`src/rtl/bxu_core.sv`:
```
// bxu_core: Brainfuck-style execution unit driving a code ROM, a byte data RAM and an rx/tx byte interface.
// Latency: pointer moves, jumps and NOPs take 1 cycle; +/- take 2 cycles; bracket scans walk 1 instruction per cycle.
// Backpressure: ',' stalls until an input byte is buffered; '.' holds io_output_ready until io_output_done rises, then waits for it to fall.
// Ports: clk/rst (sync, active-high); code_addr/code_in (ROM, combinational read);
//        data_addr/data_in/data_out/data_wr (RAM, async read, level write); io_input_* (rx byte + strobe,
//        consume pulse); io_output_ready/io_output_done (tx byte on data_out); dbg_clk (reserved, unused).
module bxu_core #(
  parameter int DATA_BITWIDTH = 8,
  parameter int CODE_BITWIDTH = 16,
  parameter int ADDR_BITWIDTH = 16
) (
  input  logic                     clk,
  input  logic                     rst,
  output logic [ADDR_BITWIDTH-1:0] code_addr,
  input  logic [CODE_BITWIDTH-1:0] code_in,
  output logic [ADDR_BITWIDTH-1:0] data_addr,
  input  logic [DATA_BITWIDTH-1:0] data_in,
  output logic [DATA_BITWIDTH-1:0] data_out,
  output logic                     data_wr,
  input  logic [DATA_BITWIDTH-1:0] io_input_data,
  input  logic                     io_input_ready,
  output logic                     io_input_done,
  output logic                     io_output_ready,
  input  logic                     io_output_done,
  input  logic                     dbg_clk
);

  typedef enum logic [2:0] {
    S_EXEC, S_WRITE, S_IN_WAIT, S_OUT_WAIT, S_OUT_REL, S_SCAN_F, S_SCAN_B, S_HALT
  } state_t;

  localparam logic [7:0] OP_INC_DP = 8'h3E;
  localparam logic [7:0] OP_DEC_DP = 8'h3C;
  localparam logic [7:0] OP_INC    = 8'h2B;
  localparam logic [7:0] OP_DEC    = 8'h2D;
  localparam logic [7:0] OP_OUT    = 8'h2E;
  localparam logic [7:0] OP_IN     = 8'h2C;
  localparam logic [7:0] OP_LOOP   = 8'h5B;
  localparam logic [7:0] OP_END    = 8'h5D;
  localparam logic [7:0] OP_HALT   = 8'h00;

  localparam logic [ADDR_BITWIDTH-1:0] A_ONE = ADDR_BITWIDTH'(1);
  localparam logic [DATA_BITWIDTH-1:0] D_ONE = DATA_BITWIDTH'(1);

  state_t                     state_q, state_d;
  logic [ADDR_BITWIDTH-1:0]   pc_q, pc_d;
  logic [ADDR_BITWIDTH-1:0]   dp_q, dp_d;
  logic [ADDR_BITWIDTH-1:0]   depth_q, depth_d;
  logic [DATA_BITWIDTH-1:0]   wval_q, wval_d;
  logic [DATA_BITWIDTH-1:0]   buf_q, buf_d;
  logic                       full_q, full_d;

  logic [7:0]                 op;
  logic                       in_avail;
  logic [DATA_BITWIDTH-1:0]   in_byte;
  logic                       unused_ok;

  // Only the low byte carries the opcode; the debug clock is deliberately ignored.
  assign op        = code_in[7:0];
  assign unused_ok = ^{dbg_clk, code_in[CODE_BITWIDTH-1:8]};

  // A strobe in the same cycle as IN_WAIT is consumed directly, bypassing the buffer.
  assign in_avail = full_q | io_input_ready;
  assign in_byte  = io_input_ready ? io_input_data : buf_q;

  assign code_addr       = pc_q;
  assign data_addr       = dp_q;
  assign data_wr         = (state_q == S_WRITE);
  assign data_out        = (state_q == S_WRITE) ? wval_q : data_in;
  assign io_output_ready = (state_q == S_OUT_WAIT);
  assign io_input_done   = (state_q == S_IN_WAIT) & in_avail & ~rst;

  always_comb begin
    state_d = state_q;
    pc_d    = pc_q;
    dp_d    = dp_q;
    depth_d = depth_q;
    wval_d  = wval_q;
    buf_d   = buf_q;
    full_d  = full_q;

    if (io_input_ready) begin
      buf_d  = io_input_data;
      full_d = 1'b1;
    end

    unique case (state_q)
      S_EXEC: begin
        case (op)
          OP_INC_DP: begin dp_d = dp_q + A_ONE; pc_d = pc_q + A_ONE; end
          OP_DEC_DP: begin dp_d = dp_q - A_ONE; pc_d = pc_q + A_ONE; end
          OP_INC:    begin wval_d = data_in + D_ONE; state_d = S_WRITE; end
          OP_DEC:    begin wval_d = data_in - D_ONE; state_d = S_WRITE; end
          OP_IN:     state_d = S_IN_WAIT;
          OP_OUT:    state_d = S_OUT_WAIT;
          OP_LOOP: begin
            pc_d = pc_q + A_ONE;
            if (data_in == '0) begin
              depth_d = A_ONE;
              state_d = S_SCAN_F;
            end
          end
          OP_END: begin
            if (data_in != '0) begin
              depth_d = A_ONE;
              pc_d    = pc_q - A_ONE;
              state_d = S_SCAN_B;
            end else begin
              pc_d = pc_q + A_ONE;
            end
          end
          OP_HALT:   state_d = S_HALT;
          default:   pc_d = pc_q + A_ONE;
        endcase
      end

      // pc advances here rather than at decode so +, - and , all retire from one place.
      S_WRITE: begin
        pc_d    = pc_q + A_ONE;
        state_d = S_EXEC;
      end

      S_IN_WAIT: begin
        if (in_avail) begin
          wval_d  = in_byte;
          full_d  = 1'b0;
          state_d = S_WRITE;
        end
      end

      S_OUT_WAIT: begin
        if (io_output_done) state_d = S_OUT_REL;
      end

      // Waiting for done to fall makes a multi-cycle done count as one acceptance.
      S_OUT_REL: begin
        if (!io_output_done) begin
          pc_d    = pc_q + A_ONE;
          state_d = S_EXEC;
        end
      end

      S_SCAN_F: begin
        case (op)
          OP_HALT: state_d = S_HALT;
          OP_LOOP: begin depth_d = depth_q + A_ONE; pc_d = pc_q + A_ONE; end
          OP_END: begin
            pc_d = pc_q + A_ONE;
            if (depth_q == A_ONE) state_d = S_EXEC;
            else                  depth_d = depth_q - A_ONE;
          end
          default: pc_d = pc_q + A_ONE;
        endcase
      end

      // Walks backwards; on the matching '[' execution resumes just after it.
      S_SCAN_B: begin
        case (op)
          OP_HALT: state_d = S_HALT;
          OP_END: begin depth_d = depth_q + A_ONE; pc_d = pc_q - A_ONE; end
          OP_LOOP: begin
            if (depth_q == A_ONE) begin
              pc_d    = pc_q + A_ONE;
              state_d = S_EXEC;
            end else begin
              depth_d = depth_q - A_ONE;
              pc_d    = pc_q - A_ONE;
            end
          end
          default: pc_d = pc_q - A_ONE;
        endcase
      end

      S_HALT:  state_d = S_HALT;
      default: state_d = S_EXEC;
    endcase
  end

  always_ff @(posedge clk) begin
    if (rst) begin
      state_q <= S_EXEC;
      pc_q    <= '0;
      dp_q    <= '0;
      depth_q <= '0;
      wval_q  <= '0;
      buf_q   <= '0;
      full_q  <= 1'b0;
    end else begin
      state_q <= state_d;
      pc_q    <= pc_d;
      dp_q    <= dp_d;
      depth_q <= depth_d;
      wval_q  <= wval_d;
      buf_q   <= buf_d;
      full_q  <= full_d;
    end
  end

endmodule

```
`config.mk`:
```
export PLATFORM = ihp-sg13g2
export DESIGN_NAME = bxu_core
export DESIGN_NICKNAME = d
export VERILOG_FILES = /design/src/rtl/bxu_core.sv
export SDC_FILE = /design/constraint.sdc
export NUM_CORES = 1
export LEC_CHECK = 0
export ABC_AREA = 1
export BUFFER_PORTS_ARGS = -buffer_cell sg13g2_buf_2
export CELL_PAD_IN_SITES_DETAIL_PLACEMENT = 1
export CELL_PAD_IN_SITES_GLOBAL_PLACEMENT = 1
export CORE_MARGIN = 20
export CORE_UTILIZATION = 41
export CTS_BUF_LIST = sg13g2_buf_8
export DETAILED_ROUTE_END_ITERATION = 16
export GPL_ROUTABILITY_DRIVEN = 0
export HOLD_SLACK_MARGIN = 0.06
export PLACE_DENSITY_LB_ADDON = 0.1
export SYNTH_ARGS = -nofsm -noshare
export SYNTH_HDL_FRONTEND = slang
export SYNTH_SLANG_ARGS = --single-unit
export TNS_END_PERCENT = 30
```
`constraint.sdc`:
```
create_clock -name clk -period 1.9 [get_ports clk]
set_input_delay 0.19 -clock clk [delete_from_list [all_inputs] [get_ports clk]]
set_output_delay 0.19 -clock clk [all_outputs]
set_load 0.005 [all_outputs]
```
; Word-level counts from Yosys, hierarchy flattened
; Index checks and enable logic that the tools add are counted.
; Widths: inputs -> output; s select.
[op_classes]
div = 0
n_reduce_logical = 15
n_shift = 0
n_lt_le_gt_ge = 0
n_addsub = 8
n_mul = 0
n_mux = 33
bitwise = 4
eq_ne = 31
[ops]
columns = operator, count
row1 = $pmux 16 s2, 6
row2 = $mux 16, 7
row3 = $pmux 16 s5, 1
row4 = $add 16x1->16 const B, 3
row5 = $eq 8x6->1 const B, 6
row6 = $pmux 16 s3, 1
row7 = $sub 16x1->16 const B, 3
row8 = $pmux 8 s2, 2
row9 = $mux 8, 3
row10 = $pmux 3 s8, 1
row11 = $mux 3, 6
row12 = $pmux 3 s6, 1
row13 = $eq 16x1->1 const B, 1
row14 = $eq 8x7->1 const B, 2
row15 = $logic_not 8->1, 2
row16 = $ne 3x3->1 const B, 5
row17 = $eq 3x3->1 const B, 4
row18 = $pmux 3 s2, 2
row19 = $ne 2x2->1 const B, 5
row20 = $add 8x1->8 const B, 1
row21 = $reduce_and 8->1, 1
row22 = $reduce_bool 8->1, 1
row23 = $sub 8x1->8 const B, 1
row24 = $ne 7x5->1 const B, 1
row25 = other kinds (19), 25
[totals]
ram_bits = 0
output_inout_bits = 43
regBits = 68
romBits = 0
in_bits = 37
mem_count = 0
word_cells = 98
latch_bits = 0

; Depth between registers and ports, before layout
; Gate-level depths: netlist of run 1.
[logic_depth]
word_depth = 4
mapped_depth = 26
ltp_nobuf = 26

; Least setup slack after synthesis of run 1
; Ideal clock, no wire load.
[synth_path]
kind = input port to flip-flop
startpoint = input port code_in[0]
endpoint = register dp_q[15] (netlist: data_addr[15])
required_ps = 1775
path_slack_ps = 2
arrival_time_ps = 1773
stages = 22
path_buffers = 1
setup_time_ps = 125
path_cell_list = nand3b_1 > nor3_2 > buf_8 > nor2b_2 > o21ai_1 > nand2_2 > nand2_2 > nand2_2 > nand3_1 > nand3_1 > nand3_1 > nand4_1 > nand2_2 > nand3_1 > nand2_2 > nand3_1 > nand2_2 > nand3_1 > nand2_1 > nand2_2 > nand2_2 > a21oi_2
[synth_between]
elab_chain_cells = 3
word_cells_on_any_way = 5
cone_classes = eq/ne: 2 / mux: 1 / reduce/logical: 2
[synth_lines]
columns = element, line_no
row1 = from (decl), 15  ; input logic [CODE_BITWIDTH-1:0] code_in,
row2 = $eq 8x6->1, 89  ; case (op)
row3 = $reduce_bool 2->1 (no line), --
row4 = $reduce_and 2->1 (no line), --
row5 = to (signal assigned), 191  ; dp_q <= dp_d;
row6 = to (decl), 47  ; logic [ADDR_BITWIDTH-1:0] dp_q, dp_d;
; Parallel ways exist; a longest one is shown, timed or not.
; A chain may end at the register's enable or synchronous reset.

; Final worst setup path of run 1
[layout_path]
startpoint = input port code_in[0]
endpoint = register dp_q[12] (netlist: data_addr[12])
; The elaborated chain is that of the path after synthesis.

==> flow_summary.ini, run 1 <==
[outcome]
status = finished, violations left
violations = max-fanout violations, negative setup slack

[layout]
final_cells = 1036
final_util_pct = 56.4
syn2layout_area_growth_pct = 33.7
final_cell_mix = 171 x buf_1, 105 x inv_1, 93 x o21ai_1, 87 x a21oi_1, 84 x buf_2
diodes = 0
final_area_sq_um = 11900
nets = 1063
drive_gt1_share_pct = 17.3
final_common_cell = buf_1

[floorplan]
coreArea_sq_um = 21100
nWellTaps = 0
num_rows = 38
initial_core_util_pct = 42.2
dieArea_sq_um = 35100
fp.dieW_um = 187
die_h_um = 187
ios = 80

[sta]
finalSetupViolations = 2
slew_headroom_pct = 80.7
maxSlewViolCount = 0
hold_slack_ns = 0.198
layout_setup_ws_ns = -0.0436
hold_viol = 0
rsz0062_at_grt = yes
fin_crit_ns = 1.94
period_share_pct = 102
worst_slew_pin_slew_ns = 0.484
fin_worst_skew_ns = 0.00415
drv_fanout = 1
max_freq_mhz = 514

[global_routing]
grt_max_degree = 17
grt_pass1_vias = 5788
overflow = 0
antenna_found_initial = 0
grt_pass1_wl_um = 36400
grt_usage_pct = 8.74

[route]
drtIter0Drc = 241
wl_metal2_um = 13200
route.metal4.wl_um = 586
metal3WireLength_um = 8870
drtAntennaViolNets = 0
drc = 0
post_drt_wl_per_cell_um = 21.9
drt_pass1_iterations = 4
via_count = 5524
wirelength_um = 22700
via_per_inst = 5.33

[logic_synthesis]
ys_warn_count = 1
synthSimpleGateAreaFrac_pct = 23.9
synth_compound_area_share_pct = 21.8
synth_cell_type_count = 32
synthMuxAreaShare_pct = 0.408
synth_comb_area_leader = simple AND/OR/NAND/NOR gates
yosys.area_share.xor_xnor_pct = 6.85
ys.flop_type = dfrbpq_1
ys_ff_latch = 68
avgSynthCellArea_sq_um = 12.6
syn_area_sq_um = 8900
synth_seq_area_share_pct = 37.4
synthCells = 708

[min_path]
min_path_type = in -> reg
min_path_cells = 3

[clocking]
cts_tree = built
insertion_delay_ns = 0.23
cts_made_buffers = 17
ctsHtreeMaxLevel = 4
clk_pin_slew_ns = 0.03
clock_path_buffers = 2
root_buffer = buf_8
cts_sinks = 68

[power]
combPwrFrac_pct = 24.2
power_frac_clock_pct = 25.9
leakagePower_nw = 509
cellPowerDensity_nw_per_um2 = 368
switching_share_pct = 27.0
p_sw_w = 0.00118
power_frac_seq_pct = 49.9
ir_drop_mv = 11.3
intPower_w = 0.00320

[placed_design]
placed_cell_area_sq_um = 11000
dp_cells = 975
io_buffers = 70
dp_hpwl_um = 17800

[critical_path]
worst-setup-path-type = in -> reg
endpoint_kind = register
r2r_cells = 16
crit_top_cell = nand3_1
cp_slowest_cell = nand3b_1
cp_cell_sequence = buf_2, nand3b_1, nor3_2, buf_2, nor2b_2, o21ai_1, nand2_2, nand2_2, nand2_2, nand3_1, nand3_1, nand2_1, nand3_1, nand3_1, nand2_1, o21ai_1, a21oi_1, o21ai_1, xnor2_1, a21oi_1
worst_ep_arrival_time_ns = 2.05
required_ns = 2.01
slowest_delay_ns = 0.16
start_kind = input port
critPathMaxFanout = 3

[flow_run]
max_cap_violations = 0
-- what timing repair did --
| item | in CTS | in global routing |
|---|---|---|
| gates resized for setup | 9 | 44 |
| hold buffers | 0 | 0 |
| setup buffers | 23 | 16 |
| pin swaps | 5 | 21 |
| endpoints found under the setup margin | 11 | 23 |
-- sequential cells by signal, indices dropped and copies added, names as in the netlist --
register   flops
code_addr     16
data_addr     16
depth_q       16
buf_q          8
wval_q         8
state_q        3
full_q         1
-- cell type report --
type                    instances  area, sq um
tie cells                      68          494
repair buffers                260         2130
clock buffers                  17          401
multi-input cells             499         4820
flip-flops and latches         68         3340
clock inverters                12         65.3
fillers                      1642         9200
inverters                     112          648
-- power by group through the flow --
stage	sequential, W	clock, W	combinational (W)
3_3_place_gp	0.00220	0	0.000959
5_1_grt	0.00220	0.00122	0.00120
2_1_floorplan	0.00218	0	0.000616
6_report	0.00219	0.00113	0.00106
3_5_place_dp	0.00220	0	0.00101
4_1_cts	0.00218	0.00116	0.00102
-- final timing paths --
kind	slack [ns]	startpoint	endpoint
min reg2reg	0.31	wval_q[4]	wval_q[4]
max	-0.04	code_in[0]	data_addr[12]
max reg2reg	0.04	depth_q[0]	code_addr[14]
min	0.20	io_input_data[5]	buf_q[5]
-- cell families after synthesis --
kind of cell              count (synthesis)
DFF                                      68
xor gates and xnor gates                 42
other                                     1
AOI/OAI and AO/OA                       204
buffers and inverters                   140
and+or+nand+nor                         251
muxes                                     2
-- metal layers --
| layer | vias to the layer above | share of wire [%] | GRT usage, % |
|---|---|---|---|
| Metal5 | - | 0 | 0 |
| Metal4 | 0 | 2.6 | 0.0504 |
| Metal3 | 97 | 39 | 12.4 |
| Metal2 | 2466 | 58 | 23.8 |
| Metal1 | 2961 | - | - |
-- synth_stat cells (7+ instances only) --
library cell	instances	area share, %
inv_2	7	0.57
nand3_1	18	1.8
xor2_1	8	1.3
nand2b_1	14	1.4
nand2_2	10	1.2
dfrbpq_1	68	37
buf_1	23	1.9
nand4_1	7	0.86
xnor2_1	34	5.5
inv_1	105	6.4
nor2_2	7	0.86
a22oi_1	8	0.98
a221oi_1	11	1.8
nor2b_1	9	0.92
nor3_1	12	1.2
nor4_1	7	0.86
nand2_1	80	6.5
a21oi_1	89	9.1
nor2_1	72	5.9
o21ai_1	93	9.5
-- stage by stage --
step | power (W) | setup slack (ns) | setup TNS, ns
after floorplan | 0.00280 | 0.00226 | 0
after global placement | 0.00316 | -0.144 | -0.584
after detailed placement | 0.00321 | -0.276 | -2.08
after CTS | 0.00436 | -0.00521 | -0.00876
after global routing | 0.00461 | -0.193 | -1.59
final | 0.00438 | -0.0436 | -0.0577
-- critical path, delay by kind of cell --
family | cells | cell delay (ns)
AND/OR/NAND/NOR | 12 | 1.02
buffers and inverters | 2 | 0.18
XOR/XNOR | 1 | 0.11
AO/OA/AOI/OAI | 5 | 0.56
Note: power is estimated with default switching activity, not from simulation.
==> run 2: changes to the inputs <==
--- a/config.mk
+++ b/config.mk
@@ -6,10 +6,10 @@
 export NUM_CORES = 1
 export LEC_CHECK = 0
-export ABC_AREA = 1
+export ABC_AREA = 0
 export BUFFER_PORTS_ARGS = -buffer_cell sg13g2_buf_2
 export CELL_PAD_IN_SITES_DETAIL_PLACEMENT = 1
 export CELL_PAD_IN_SITES_GLOBAL_PLACEMENT = 1
 export CORE_MARGIN = 20
-export CORE_UTILIZATION = 41
+export CORE_UTILIZATION = 42
 export CTS_BUF_LIST = sg13g2_buf_8
 export DETAILED_ROUTE_END_ITERATION = 16
==> constraint.sdc (replaced) <==
create_clock -name clk -period 1.9 [get_ports clk]
set_input_delay 0.19 -clock clk [delete_from_list [all_inputs] [get_ports clk]]
set_output_delay 0.19 -clock clk [all_outputs]
set_load 0.1 [all_outputs]
==> run 2 against run 1 <==
Against the previous run: the run ends with max-fanout violations unresolved; highest routed layer unchanged; clock-buffer cell count did not move; global-route usage fell by 0.82 points; worst hold slack got worse by 0.027 ns; utilization fell by 5.4 points; synthesized area rose by 5.2%; combinational power rose by 13%; largest power group unchanged.
==> flow_summary.ini, run 2 <==
[sta]
finalSetupViolations = 0
worst_slew_pin_slew_ns = 0.441
fin_worst_skew_ns = 0.0103
max_freq_mhz = 568
drv_fanout = 1
period_share_pct = 92.6
hold_viol = 0
fin_crit_ns = 1.76
rsz0062_at_grt = no
slew_headroom_pct = 82.4
maxSlewViolCount = 0

[floorplan]
num_rows = 38
dieArea_sq_um = 35800
nWellTaps = 0
die_h_um = 189
fp.dieW_um = 189
coreArea_sq_um = 21400
initial_core_util_pct = 43.8
ios = 80

[critical_path]
required_ns = 2.00
worst-setup-path-type = reg -> reg
crit_buf_inv = 2
start_kind = register
r2r_cells = 10
slowest_delay_ns = 0.22
cp_cell_sequence = or2_1, nor4_2, nand4_1, buf_2, a21o_1, mux2_1, nand4_1, buf_1, or3_1, a21oi_1
cp_top_family = simple AND/OR/NAND/NOR gates
cp_slowest_cell = dfrbpq_1
crit_top_cell = nand4_1
r2r_end = code_addr[15]
worst_ep_arrival_time_ns = 1.86
r2r_start = depth_q[4]
reg2reg_slack_ns = 0.14
endpoint_kind = register
critPathMaxFanout = 6

[route]
drtIter0Drc = 212
drc = 0
via_per_inst = 5.90
route.metal4.wl_um = 240
dr.max_layer_used = Metal4
post_drt_wl_per_cell_um = 25.2
wl_metal2_um = 11700
drt_pass1_iterations = 4
metal3WireLength_um = 9080
drtAntennaViolNets = 0
wirelength_um = 21000
via_count = 4925

[logic_synthesis]
synth_cell_type_count = 39
synth_compound_area_share_pct = 14.8
synth_area_leaders = dfrbpq_1 36%, o21ai_1 5.8%, mux2_1 5.4%
synthCells = 660
synth_most_common_cell = dfrbpq_1
synth_top_area_share_pct = 35.6
synth_comb_area_leader = simple AND/OR/NAND/NOR gates
ys_warn_count = 1
synth_seq_area_share_pct = 35.6
synthMuxAreaShare_pct = 5.64
ys_top_cells_by_count = 68 x dfrbpq_1, 67 x nor2_1, 60 x o21ai_1
synth_top_cell_by_area = dfrbpq_1
ys_ff_latch = 68
ys.flop_type = dfrbpq_1
avgSynthCellArea_sq_um = 14.2
syn_area_sq_um = 9370
synthSimpleGateAreaFrac_pct = 29.0
yosys.area_share.xor_xnor_pct = 7.28

[layout]
diodes = 0
final_common_cell = buf_2
nets = 862
regArea_sq_um = 3330
final_area_sq_um = 10900
drive_gt1_share_pct = 13.3
final_cells = 835
fill_cells = 1552
final_cell_mix = 76 x buf_2, 68 x dfrbpq_1, 68 x tiehi, 67 x nor2_1, 63 x buf_1
multi_input_area_sq_um = 5310
syn2layout_area_growth_pct = 16.4
final_util_pct = 51.0

[clocking]
clk_pin_slew_ns = 0.03
clock_path_buffers = 2
cts_tree = built
cts_sinks = 68
ctsResizeCount = 0
insertion_delay_ns = 0.23
postCtsSetupRepairBufs = 0
ctsHtreeMaxLevel = 4
cts_made_buffers = 17
root_buffer = buf_8
cts-hold-fix-buffers = 0

[power]
cellPowerDensity_nw_per_um2 = 408
leakagePower_nw = 621
fin_total_pwr_w = 0.00445
ir_drop_mv = 12.8

[placed_design]
io_buffers = 70
dp_cells = 805
placed_cell_area_sq_um = 10400
dp_hpwl_um = 16800

[min_path]
min_path_type = in -> reg
min_from = io_input_data[7]
hold_end = buf_q[7]
min_path_cells = 3

[flow_run]
max_cap_violations = 0

[global_routing]
overflow = 0
grt_pass1_vias = 5240
grt_pass1_wl_um = 33400
antenna_found_initial = 0
grt_usage_pct = 7.91
grt_max_degree = 17

[outcome]
status = finished, violations left
violations = max-fanout violations
## run 2: changes by cell type after synthesis, sizes merged, moves of 14 or more
cell and delta:
a22oi +14, mux2 +27, o21ai -33, and2 +18, buf +35, inv -93, a21oi -41, nand2 -40
## run 2: routing by layer
layer   GRT usage (%)  up-vias
Metal3           12.5       46
Metal4              0        0
Metal5              0        -
Metal1              -     2610
Metal2           20.0     2269
## run 2: metrics by stage
stage          worst slack (ns)  setup TNS, ns  hold WS, ns
3_5_place_dp            -0.0265        -0.0845        0.294
4_1_cts                  0.0613              0        0.152
2_1_floorplan             0.210              0        0.273
6_report                  0.140              0        0.171
3_3_place_gp             0.0677              0        0.286
5_1_grt                  0.0309              0        0.148
## run 2: where the power goes
part / internal (W) / switching, W
clock: 0.000669 / 0.000444
combinational: 0.000383 / 0.000821
sequential: 0.00207 / 0.0000616
total: 0.00312 / 0.00133
## run 2: area by class of cell
cell class | instances | share of cell area [%]
clock inverters | 12 | 0.599
flip-flops and latches | 68 | 30.5
multi-input cells | 509 | 48.7
repair buffers | 142 | 11.0
clock buffers | 17 | 3.68
tie cells | 68 | 4.53
inverters | 19 | 0.948
## run 2: worst reg2reg max path, delay by kind of cell, from the launching register on
kind	cells	stage delay (ns)
flip-flops	1	0.22
AND/OR/NAND/NOR	5	0.70
multiplexers	1	0.20
AO/OA/AOI/OAI	2	0.27
buffers and inverters	2	0.25
## run 2: cell families after synthesis
group                     count (synthesis)
buffers and inverters                    82
DFF                                      68
xor gates and xnor gates                 47
AOI/OAI and AO/OA                       142
other                                     1
and+or+nand+nor                         291
muxes                                    29
## run 2: worst max path at each step
| stage | from | to | slack [ns] | cells past startpoint |
|---|---|---|---|---|
| final | depth_q[4] | code_addr[15] | 0.14 | 10 |
| after global routing | depth_q[11] | code_addr[11] | 0.03 | 9 |
| after CTS | depth_q[9] | code_addr[11] | 0.06 | 8 |
| after detailed placement | code_in[1] | code_addr[11] | -0.03 | 9 |
| after global placement | code_in[1] | code_addr[15] | 0.07 | 10 |
| after floorplan | state_q[0] | data_out[2] | 0.21 | 5 |
==> run 3: changes to the inputs <==
CORE_UTILIZATION = 50   (was 42)
clock period = 2.2 ns   (was 1.9 ns; I/O delays follow)
==> run 3 against run 2 <==
Against the previous run: the run still ends with max-fanout violations unresolved; non-clock buffer count fell by 21; critical path depth fell by 2; worst setup slack improved by 0.063 ns; global-route usage rose by 1.2 points; sequential power fell by 14%; utilization rose by 8.4 points; die area fell by 13%; clock-buffer cell count did not move; largest cell class unchanged.
==> flow_summary.ini, run 3 (same netlist as run 2, synthesis figures left out) <==
[route]
drtIter0Drc = 319
drt_pass1_iterations = 4
drc = 0
wirelength_um = 20900
post_drt_wl_per_cell_um = 25.7
via_count = 4898
via_per_inst = 6.02
metal3WireLength_um = 8710
route.metal4.wl_um = 435
dr.max_layer_used = Metal5
drtAntennaViolNets = 0
wl_metal2_um = 11700

[floorplan]
num_rows = 35
fp.dieW_um = 177
initial_core_util_pct = 51.9
die_h_um = 177
coreArea_sq_um = 18000
dieArea_sq_um = 31300
ios = 80
nWellTaps = 0

[clocking]
cts_tree = built
postCtsSetupRepairBufs = 0
ctsHtreeMaxLevel = 4
cts-hold-fix-buffers = 0
cts_made_buffers = 17
insertion_delay_ns = 0.23
clk_pin_slew_ns = 0.03
cts_sinks = 68
root_buffer = buf_8
ctsResizeCount = 0
clock_path_buffers = 2

[layout]
fill_cells = 1314
diodes = 0
syn2layout_area_growth_pct = 14.4
nets = 841
drive_gt1_share_pct = 12.5
final_cell_mix = 70 x buf_2, 68 x dfrbpq_1, 68 x tiehi, 67 x nor2_1, 60 x o21ai_1
final_common_cell = buf_2
multi_input_area_sq_um = 5310
regArea_sq_um = 3330

[critical_path]
critPathMaxFanout = 8
required_ns = 2.29
worst_ep_arrival_time_ns = 2.09
worst-setup-path-type = reg -> reg
reg2reg_slack_ns = 0.20
endpoint_kind = register
start_kind = register

[power]
switching_share_pct = 30.0
power_frac_seq_pct = 47.9
leakagePower_nw = 415
ir_drop_mv = 5.02
p_sw_w = 0.00115
cellPowerDensity_nw_per_um2 = 358
power_frac_clock_pct = 25.5
combPwrFrac_pct = 26.6
intPower_w = 0.00268

[flow_run]
max_cap_violations = 0

[sta]
slew_headroom_pct = 87.0
period_share_pct = 90.7
maxSlewViolCount = 0
hold_slack_ns = 0.159
worst_slew_pin_slew_ns = 0.325
hold_viol = 0
max_freq_mhz = 501
fin_crit_ns = 2.00
fin_worst_skew_ns = 0.00850
finalSetupViolations = 0
drv_fanout = 1
rsz0062_at_grt = no
setup_tns_ns = 0

[placed_design]
io_buffers = 70
dp_hpwl_um = 16300

[global_routing]
grt_max_degree = 17
grt_pass1_vias = 5237
grt_usage_pct = 9.07
grt_pass1_wl_um = 33300
antenna_found_initial = 0
overflow = 0

[outcome]
status = finished, violations left
violations = max-fanout violations

[min_path]
min_path_type = in -> reg
==> run 3: changes by cell type in the layout (fill, tap and decap cells not counted), sizes merged <==
cell,before,now
buf,159,138
==> run 3: power by group through the flow <==
stage,clock (W),combinational [W],sequential (W)
3_5_place_dp,0,0.00101,0.00185
4_1_cts,0.000997,0.00102,0.00184
6_report,0.000978,0.00102,0.00184
5_1_grt,0.00104,0.00111,0.00184
2_1_floorplan,0,0.000742,0.00190
3_3_place_gp,0,0.000980,0.00185
==> run 3: path summary, 6_finish.rpt <==
check                                 start            end  depth (start not counted)
worst max-delay path            depth_q[11]  code_addr[15]                          8
worst min-delay path                    rst   code_addr[0]                          2
worst max register to register  depth_q[11]  code_addr[15]                          8
worst min register to register    wval_q[3]      wval_q[3]                          2
==> run 3: worst max-delay path: stages, from the launching register on <==
cell and delay, ns:
dfrbpq_1 0.24, or2_1 0.16, nor4_2 0.18, nand4_1 0.25
a21o_1 0.24, mux2_1 0.21, nand4_1 0.30, or3_1 0.21
a21oi_1 0.07
==> run 3: per-layer routing <==
metal	up-vias	GRT usage (%)
Metal1	2573	-
Metal2	2239	23.8
Metal3	82	13.6
Metal4	4	0
Metal5	-	0
==> run 3: layout make-up <==
type | instances | share of cell area, %
tie cells | 68 | 4.61
clock inverters | 12 | 0.610
inverters | 19 | 0.965
repair buffers | 121 | 9.38
clock buffers | 17 | 3.74
flip-flops and latches | 68 | 31.1
multi-input cells | 509 | 49.6
==> run 3: through the flow <==
step	util, %	instance area, sq um	power [W]	setup slack (ns)	cells
2_1_floorplan	-	9850	0.00264	0.239	727
3_3_place_gp	56.8	10200	0.00283	0.205	785
3_5_place_dp	56.8	10200	0.00286	0.141	785
4_1_cts	59.4	10700	0.00385	0.182	814
5_1_grt	59.4	10700	0.00399	0.0180	814
6_report	59.4	10700	0.00383	0.204	814
